### config.mk
export PLATFORM = ihp-sg13g2
export DESIGN_NAME = mem_port_arbiter
export DESIGN_NICKNAME = d
export VERILOG_FILES = /design/src/rtl/mem_port_arbiter_pkg.sv /design/src/rtl/arb_starve_counter.sv /design/src/rtl/mem_port_arbiter.sv
export SDC_FILE = /design/constraint.sdc
export NUM_CORES = 1
export LEC_CHECK = 0
export ABC_AREA = 1
export BUFFER_PORTS_ARGS = -buffer_cell sg13g2_buf_2
export CAP_MARGIN = 10
export CORE_ASPECT_RATIO = 1.25
export CORE_MARGIN = 24
export CORE_UTILIZATION = 51
export DETAILED_ROUTE_END_ITERATION = 10
export GPL_TIMING_DRIVEN = 0
export PLACE_DENSITY = 0.88
export SKIP_CTS_REPAIR_TIMING = 1
export SLEW_MARGIN = 25
export SYNTH_ARGS = -nofsm -noshare
export SYNTH_HDL_FRONTEND = slang
export SYNTH_SLANG_ARGS = --single-unit
### constraint.sdc
create_clock -name clk -period 1.3 [get_ports clk]
set_clock_uncertainty 0.05 [all_clocks]
set_input_delay 0.325 -clock clk [delete_from_list [all_inputs] [get_ports clk]]
set_output_delay 0.325 -clock clk [all_outputs]
set_load 0.03 [all_outputs]
### src/rtl/mem_port_arbiter_pkg.sv
// Shared encodings for the unified-memory port arbiter: FSM states, owner tags
// and the arbitration pick function.
package riscv_arb_pkg;

  typedef enum logic [1:0] {
    ST_IDLE  = 2'd0,
    ST_ISSUE = 2'd1,
    ST_WAIT  = 2'd2,
    ST_RESP  = 2'd3
  } arb_state_e;

  typedef enum logic {
    OWN_I = 1'b0,
    OWN_D = 1'b1
  } arb_owner_e;

  // I wins only when D is absent or the starvation guard forces it through.
  function automatic logic arb_pick_i(input logic req_i, input logic req_d,
                                      input logic force_i);
    return req_i & (force_i | ~req_d);
  endfunction

endpackage

### src/rtl/arb_starve_counter.sv
// Saturating count of consecutive D wins over a waiting I request; o_hit flags
// that I must be granted next. Only instantiated with ARB_STARVE_GUARD_EN.
module arb_starve_counter #(
  parameter int unsigned MAX = 4
) (
  input  logic clk,
  input  logic rst,
  input  logic i_inc,
  input  logic i_clr,
  output logic o_hit
);

  localparam int unsigned   CW    = (MAX < 1) ? 1 : $clog2(MAX + 1);
  localparam logic [CW-1:0] MAX_C = CW'(MAX);

  logic [CW-1:0] r_cnt;

  // Clear wins over increment so an I grant always restarts the count.
  always_ff @(posedge clk) begin
    if (rst || i_clr) begin
      r_cnt <= '0;
    end else if (i_inc && (r_cnt != MAX_C)) begin
      r_cnt <= r_cnt + CW'(1);
    end
  end

  assign o_hit = (r_cnt == MAX_C);

endmodule

### src/rtl/mem_port_arbiter.sv
// Serialises instruction-fetch (I) and data (D) ports onto one single-ported
// memory, one transaction at a time. Optional macro: ARB_STARVE_GUARD_EN.
//
// state    | meaning
// ST_IDLE  | arbitrate, latch winner's command
// ST_ISSUE | mem_req high, hold command until mem_gnt
// ST_WAIT  | wait for mem_rvalid, capture load/fetch data
// ST_RESP  | one-cycle done pulse to owner, requests ignored
module mem_port_arbiter
  import riscv_arb_pkg::*;
#(
  parameter int          AW         = 32,
  parameter int          DW         = 32,
  parameter int unsigned STARVE_MAX = 4
) (
  input  logic          clk,
  input  logic          rst,
  input  logic          i_req,
  input  logic [AW-1:0] i_addr,
  output logic [DW-1:0] i_rdata,
  output logic          i_done,
  input  logic          d_req,
  input  logic          d_we,
  input  logic [AW-1:0] d_addr,
  input  logic [DW-1:0] d_wdata,
  output logic [DW-1:0] d_rdata,
  output logic          d_done,
  output logic          mem_req,
  output logic          mem_we,
  output logic [AW-1:0] mem_addr,
  output logic [DW-1:0] mem_wdata,
  input  logic          mem_gnt,
  input  logic          mem_rvalid,
  input  logic [DW-1:0] mem_rdata,
  output logic          stall_i,
  output logic          stall_d
);

  arb_state_e    r_state;
  arb_state_e    w_state_nxt;
  arb_owner_e    r_owner;
  logic          r_we;
  logic [AW-1:0] r_addr;
  logic [DW-1:0] r_wdata;
  logic [DW-1:0] r_i_rdata;
  logic [DW-1:0] r_d_rdata;
  logic          r_i_flush;

  logic          w_i_forced;
  logic          w_pick_i;
  logic          w_pick_d;
  logic          w_i_live;

`ifdef ARB_STARVE_GUARD_EN
  logic w_starve_inc;
  logic w_starve_clr;
  logic w_starve_hit;

  assign w_starve_inc = (r_state == ST_IDLE) & w_pick_d & i_req;
  assign w_starve_clr = (r_state == ST_IDLE) & w_pick_i;

  arb_starve_counter #(
    .MAX (STARVE_MAX)
  ) u_starve (
    .clk   (clk),
    .rst   (rst),
    .i_inc (w_starve_inc),
    .i_clr (w_starve_clr),
    .o_hit (w_starve_hit)
  );

  assign w_i_forced = w_starve_hit;
`else
  // Guard absent: fixed D-over-I priority, I is never forced through.
  localparam bit GUARD_ON = 1'b0 && (STARVE_MAX > 0);
  assign w_i_forced = GUARD_ON;
`endif

  assign w_pick_i = arb_pick_i(i_req, d_req, w_i_forced);
  assign w_pick_d = d_req & ~w_pick_i;

  // A fetch is still wanted only while i_req stays up for the whole transaction.
  assign w_i_live = i_req & ~r_i_flush;

  always_ff @(posedge clk) begin
    if (rst) begin
      r_state <= ST_IDLE;
    end else begin
      r_state <= w_state_nxt;
    end
  end

  always_comb begin
    w_state_nxt = r_state;
    case (r_state)
      ST_IDLE:  if (d_req || i_req) w_state_nxt = ST_ISSUE;
      ST_ISSUE: if (mem_gnt)        w_state_nxt = ST_WAIT;
      ST_WAIT:  if (mem_rvalid)     w_state_nxt = ST_RESP;
      ST_RESP:                      w_state_nxt = ST_IDLE;
      default:                      w_state_nxt = ST_IDLE;
    endcase
  end

  always_comb begin
    mem_req = 1'b0;
    mem_we  = 1'b0;
    i_done  = 1'b0;
    d_done  = 1'b0;
    case (r_state)
      ST_ISSUE: begin
        mem_req = 1'b1;
        mem_we  = r_we;
      end
      ST_RESP: begin
        i_done = (r_owner == OWN_I) & w_i_live;
        d_done = (r_owner == OWN_D);
      end
      default: ;
    endcase
  end

  always_ff @(posedge clk) begin
    if (rst) begin
      r_owner   <= OWN_I;
      r_we      <= 1'b0;
      r_addr    <= '0;
      r_wdata   <= '0;
      r_i_rdata <= '0;
      r_d_rdata <= '0;
      r_i_flush <= 1'b0;
    end else begin
      if (r_state == ST_IDLE) begin
        r_i_flush <= 1'b0;
        if (w_pick_d) begin
          r_owner <= OWN_D;
          r_we    <= d_we;
          r_addr  <= d_addr;
          r_wdata <= d_wdata;
        end else if (w_pick_i) begin
          r_owner <= OWN_I;
          r_we    <= 1'b0;
          r_addr  <= i_addr;
          r_wdata <= '0;
        end
      end else if ((r_owner == OWN_I) && !i_req) begin
        r_i_flush <= 1'b1;
      end

      // Stores complete without touching d_rdata; flushed fetches are dropped.
      if ((r_state == ST_WAIT) && mem_rvalid && !r_we) begin
        if (r_owner == OWN_D) begin
          r_d_rdata <= mem_rdata;
        end else if (w_i_live) begin
          r_i_rdata <= mem_rdata;
        end
      end
    end
  end

  assign mem_addr  = r_addr;
  assign mem_wdata = r_wdata;
  assign i_rdata   = r_i_rdata;
  assign d_rdata   = r_d_rdata;
  assign stall_i   = i_req & ~i_done;
  assign stall_d   = d_req & ~d_done;

endmodule

==> results.md, run 1 <==
- Commonest cells after routing, fill and taps aside: buf_2, nand2_1, tiehi
- Vias: approximately 7000
- DR iter-0 viols: 435
- Die area: approximately 42000 µm²
- Pwr Density: roughly 700 nW/µm²
- Crit path arrival time: between 1 and 1.5 ns
- Largest net degree at the start of global routing: 17
- Yosys reg bits: ~130
- CTS root buffer: buf_8
- RSZ-0062 raised after global routing: true
- Gate power share: about 15%
- Status: finished with violations
- IR drop worst, VDD: 0.0133 V
- H-tree Lvls: 5
- First-pass GRT wire length: ~50 mm
- Clk buf depth: 3
- Commonest register cell after synthesis: dfrbpq_1
- Area growth syn-to-layout: 49.4%
- GRT Util Overall: 10.6%
- Tap cell count: 0
- Post-DRT Antenna Nets: 0
- Maximum Capacitance Violations: 0
- Leakage: 479 nW
- CTS tree: built
- Worst slew margin: about nine tenths
- Total wire length: approximately 36 mm
- Period utilization: 126%
- PnR worst setup slack: -0.336 ns
- Worst path cell trace: buf_16 > nor3_2 > buf_8 > buf_16 > buf_16 > nor2b_2 > nor2_2 > buf_8
- Crit. End Element: primary output
- Antenna violations before repair: 0
- Insertion delay to the later sink of the worst-skew pair: 0.36 ns
- Critical Path Start Type: register
- Reg area: about 6500 µm²
- Worst endpoint required time: 0.93 ns
- Count of unique library cells instantiated by Yosys: 21
- DR vias/cell: a little over 5
- Least-Margin Pin Slew: 0.213 ns
- Switching power share of the total: about a fifth
- Routability cong.: 0.592
- Fin cells: around 1300
- # IOs: about 270
- Post-synthesis sequential area ratio: roughly 52%
- Failing checks: max-fanout violations, negative setup slack
- Cell internal pwr: around 0.010 W
- Place WS: -0.706 ns
- Vias in the first global route: roughly 6800
- Critical path's largest stage delay: around 0.2 ns
- R2r worst-path depth: 11
- Layout Cell Area excl Fill: between 15000 and 20000 µm²
- Mapped Area: around 13000 µm²
- Clk network pwr share: between 30 and 40%
- Number of synthesis warnings: 1
- Flop pwr share: a little under half
- Starting Density: between 50% and 60%
- Tmin final: about 1.6 ns
- Area of the multi-input gates: between 4000 and 5000 µm²
- Final Max Slew Viols: 0
- DPL Wire Length: between 20 and 30 mm
- Nets@finish: ~1500
- Max-fanout violation count: 1
- Sw power: roughly 0.0027 W
- Final core utilization: 78.7%
- Placed Cells: between 1000 and 1500
- Hold path cells: 3
- Critical path's most frequent cell: buf_16
- Buffers on Ports: roughly 270
- N_diodes: 0
- Routed length per instance: ~27 µm
- Synthesized instance count: about 810
- Crit path kind: reg -> out
- CP Max Fanout: 4
- Clk slew on worst S/H paths: ~0.02 ns
- Number of core rows: 45
- Final setup vio count: 4
- Peak Freq: between 600 and 700 MHz
- Filler cells: roughly 1000
- Final Hold Vio Count: 0
- Global route overflow: 0
- Avg Inst Size Synth: between 15 and 20 µm²
- Leading cell type in the layout, fill and taps excluded: buf_2
- Slowest CP cell: dfrbpq_2
- DRC errors left: 0
- DRT Pass-1 Iters: 5
- Share of post-route cells with drive strength above 1: 35.2%
- Number of buffers created by CTS: around 50
- Die H: ~220 µm
- Clock sink count: approximately 130
- Hold Path Class: in -> reg
- Core area: 23800 µm²
- Chip width: 188 µm
- DP Area: around 16000 µm²
==> per-stage QoR <==
step	power, W	setup TNS, ns	hold WS (ns)
3_5_place_dp	0.00774	-29.98	0.238
5_1_grt	0.0135	-1.59	0.0778
3_3_place_gp	0.00760	-0.420	0.238
2_1_floorplan	0.00705	0	0.225
4_1_cts	0.0129	-11.85	0.0797
6_report	0.0131	-0.732	0.101
==> synth_stat cells (22+ instances only) <==
cell	count	share of area [%]
buf_2	23	1.7
dfrbpq_1	133	52
a21oi_1	68	4.9
buf_1	22	1.3
nand2_1	201	12
nor2b_2	30	3.0
nand3_1	99	7.2
nand2b_1	27	2.0
nand2b_2	39	4.5
nor2b_1	37	2.7
o21ai_1	33	2.4
inv_1	68	3.0
==> layout make-up <==
type | count | area share (%)
sequential | 133 | 34.9
multi-input combinational | 546 | 26.5
timing repair buffer | 351 | 18.9
clock buffer | 49 | 8.05
tie | 133 | 5.16
buffer | 61 | 4.26
inverter | 69 | 2.09
clock inverter | 5 | 0.146
==> path summary, 6_finish.rpt <==
check	endpoint	slack, ns	start
worst max-delay path	stall_i	-0.34	r_owner$_SDFFE_PP0P_
worst min-delay path	mem_wdata[14]$_SDFFE_PP0P_	0.10	d_wdata[14]
worst max register to register	i_rdata[29]$_SDFFE_PP0P_	0	r_owner$_SDFFE_PP0P_
worst min register to register	mem_wdata[14]$_SDFFE_PP0P_	0.24	mem_wdata[14]$_SDFFE_PP0P_
==> critical path: cells and delay by family, from the launching register on <==
kind / cells / cell delay (ns)
buffers and inverters: 5 / 0.40
flip-flops: 1 / 0.20
AND/OR/NAND/NOR: 3 / 0.31
==> layer usage <==
layer / wire (µm) / vias up / global-route usage [%]
Metal1: - / 3608 / -
Metal2: 19400 / 3150 / 27.9
Metal4: 1540 / 3 / 0.184
Metal3: 15000 / 207 / 15.9
Metal5: 11 / - / 0
==> state kept, by name, summed over array words and instances, names as in the netlist <==
signal     flops
d_rdata       32
i_rdata       32
mem_addr      32
mem_wdata     32
r_i_flush      1
r_owner        1
r_state        2
r_we           1
==> power by group through the flow <==
stage	Clock, W	Sequential, W	Combinational [W]
after floorplan	0	0.00625	0.000799
after global placement	0	0.00603	0.00157
after detailed placement	0	0.00604	0.00170
after CTS	0.00518	0.00600	0.00171
after global routing	0.00540	0.00603	0.00205
final	0.00515	0.00602	0.00191
==> logic make-up (layout without fill, tap and decap cells) <==
logic type	Yosys count	after routing	share of synthesized area, %
buffers and inverters	132	535	8.56
DFF	133	133	52.1
AOI/OAI and AO/OA	101	101	7.32
and+or+nand+nor	445	445	32.0
other	1	133	0.0580
Note: power is estimated with default switching activity, not from simulation.
==> inputs of run 2 (changes only) <==
==> constraint.sdc (replaced) <==
create_clock -name clk -period 1.8 [get_ports clk]
set_clock_uncertainty 0.05 [all_clocks]
set_input_delay 0.45 -clock clk [delete_from_list [all_inputs] [get_ports clk]]
set_output_delay 0.45 -clock clk [all_outputs]
set_load 0.03 [all_outputs]
==> run 2 against run 1 <==
Against the previous run:
- count of clock-buffer cells in the layout unchanged
- first-iteration DRC count grew 0.23%
- critical endpoint unchanged
- the run ends with max-fanout violations unresolved
- worst hold slack better by 0.12 ns
- final area decreased by 3.7%
- sequential share of layout area increased by 1.3 points
- largest cell class unchanged
==> results.md, run 2 (synthesis gave the netlist of run 1 again) <==
- Status: finished with violations
- Failing checks: max-fanout violations
- Least-Margin Pin Slew: 0.250 ns
- Area growth syn-to-layout: 43.9%
- GRT Util Overall: between 10% and 20%
- Routability cong.: between 0.6 and 0.7
- Antenna violations before repair: 0
- Max-fanout violation count: 1
- Tot Pwr: 0.00933 W
- Leading cell type in the layout, fill and taps excluded: buf_2
- Insertion delay to the later sink of the worst-skew pair: between 0.3 and 0.4 ns
- Worst slew margin: between 90% and 100%
- Crit path kind: reg -> out
- IR drop worst, VDD: 0.0219 V
- Worst endpoint required time: roughly 1.3 ns
- Vias: 6899
- Core area: between 20000 and 25000 µm²
- Post-DRT Antenna Nets: 0
- Peak Freq: 576 MHz
- CP Max Fanout: 8
- Chip width: between 150 and 200 µm
- Largest net degree at the start of global routing: 17
- Clock sink count: between 100 and 150
- Clk slew on worst S/H paths: 0.02 ns
- CTS tree: built
- Hold path cells: 3
- Tap cell count: 0
- Maximum Capacitance Violations: 0
- Final setup vio count: 0
- Total wire length: 34.5 mm
- Commonest cells after routing, fill and taps aside: buf_2, nand2_1, dfrbpq_1, tiehi, nand3_1
- R2r worst-path depth: 9
- First-pass GRT wire length: 50.2 mm
- PnR worst setup slack: 0.0633 ns
- Metal3 wire length: 14.3 mm
- Critical Path Start Type: register
- Clk buf depth: 3
- DRT Metal2 WL: 18.1 mm
- Critical path's largest stage delay: 0.18 ns
- DRC errors left: 0
- DP Area: 16300 µm²
- Routed length per instance: about 26 µm
- Worst path cell trace: buf_8 > buf_8 > nor3_2 > buf_8 > buf_8 > nor2b_2 > nor2_2 > buf_8
- Hold Path Class: in -> reg
- DR vias/cell: roughly 5.2
- Layout Cell Area excl Fill: 18000 µm²
- Final Max Slew Viols: 0
- Pwr Density: around 520 nW/µm²
- Final Hold Vio Count: 0
- Crit. End Element: primary output
- Nets@finish: 1458
- Leakage: approximately 510 nW
- DR iter-0 viols: roughly 440
- Slowest CP cell: dfrbpq_1
- Metal4 routed WL: between 2 and 2.5 mm
- CTS root buffer: buf_8
- Vias in the first global route: just under 7000
- Number of buffers created by CTS: between 40 and 50
- Global route overflow: 0
- RSZ-0062 raised after global routing: false
- Critical path's most frequent cell: buf_8
- Period utilization: a little over nine tenths
- DPL Wire Length: 28.1 mm
- Tmin final: 1.74 ns
- Setup TNS: 0 ns
- Share of post-route cells with drive strength above 1: about a third
- Crit path arrival time: 1.24 ns
- H-tree Lvls: 5
- Starting Density: a little over half
- N_diodes: 0
- # IOs: 269
- Place WS: -0.396 ns
- Number of core rows: 45
- Die area: 42000 µm²
- DRT Pass-1 Iters: 4
- Die H: 223 µm
- Buffers on Ports: around 270
## run 2: area by class of cell
| cell class | instances | area (µm²) |
|---|---|---|
| Clock buffer | 49 | 1500 |
| Multi-Input combinational cell | 546 | 4930 |
| Clock inverter | 5 | 27.2 |
| Inverter | 69 | 377 |
| Buffer | 62 | 693 |
| Fill cell | 1034 | 5760 |
| Tie cell | 133 | 965 |
| Timing Repair Buffer | 329 | 2990 |
| Sequential cell | 133 | 6520 |
## run 2: critical path, delay by kind of cell, from the launching register on
| family | cells | cell delay, ns |
|---|---|---|
| flip-flops | 1 | 0.18 |
| buffers and inverters | 5 | 0.43 |
| AND/OR/NAND/NOR | 3 | 0.28 |
## run 2: power by group
group,switching (W),internal (W)
Combinational,0.000766,0.000497
Clock,0.00109,0.00264
Sequential,0.0000689,0.00427
Total,0.00192,0.00740
## run 2: per-stage QoR
step / hold slack (ns) / cells / utilization, %
after global routing: 0.197 / 1326 / 75.8
after CTS: 0.199 / 1324 / 75.1
after floorplan: 0.225 / 944 / -
after global placement: 0.238 / 1211 / 66.9
final: 0.224 / 1326 / 75.8
after detailed placement: 0.240 / 1270 / 68.7
## run 2: final timing paths
kind / start / to / slack [ns]
max: r_owner$_SDFFE_PP0P_ / stall_i / 0.06
min: d_wdata[17] / mem_wdata[17]$_SDFFE_PP0P_ / 0.22
max reg2reg: r_state[1]$_SDFFE_PP0P_ / mem_addr[30]$_SDFFE_PP0P_ / 0.30
min reg2reg: mem_wdata[17]$_SDFFE_PP0P_ / mem_wdata[17]$_SDFFE_PP0P_ / 0.24
## run 2: routing by layer
metal   part of all wire, %  global-route usage [%]  up-vias
Metal3                   41                    15.6      266
Metal1                    -                       -     3562
Metal5                0.038                       0        -
Metal2                   52                    28.7     3069
Metal4                  6.2                   0.672        2
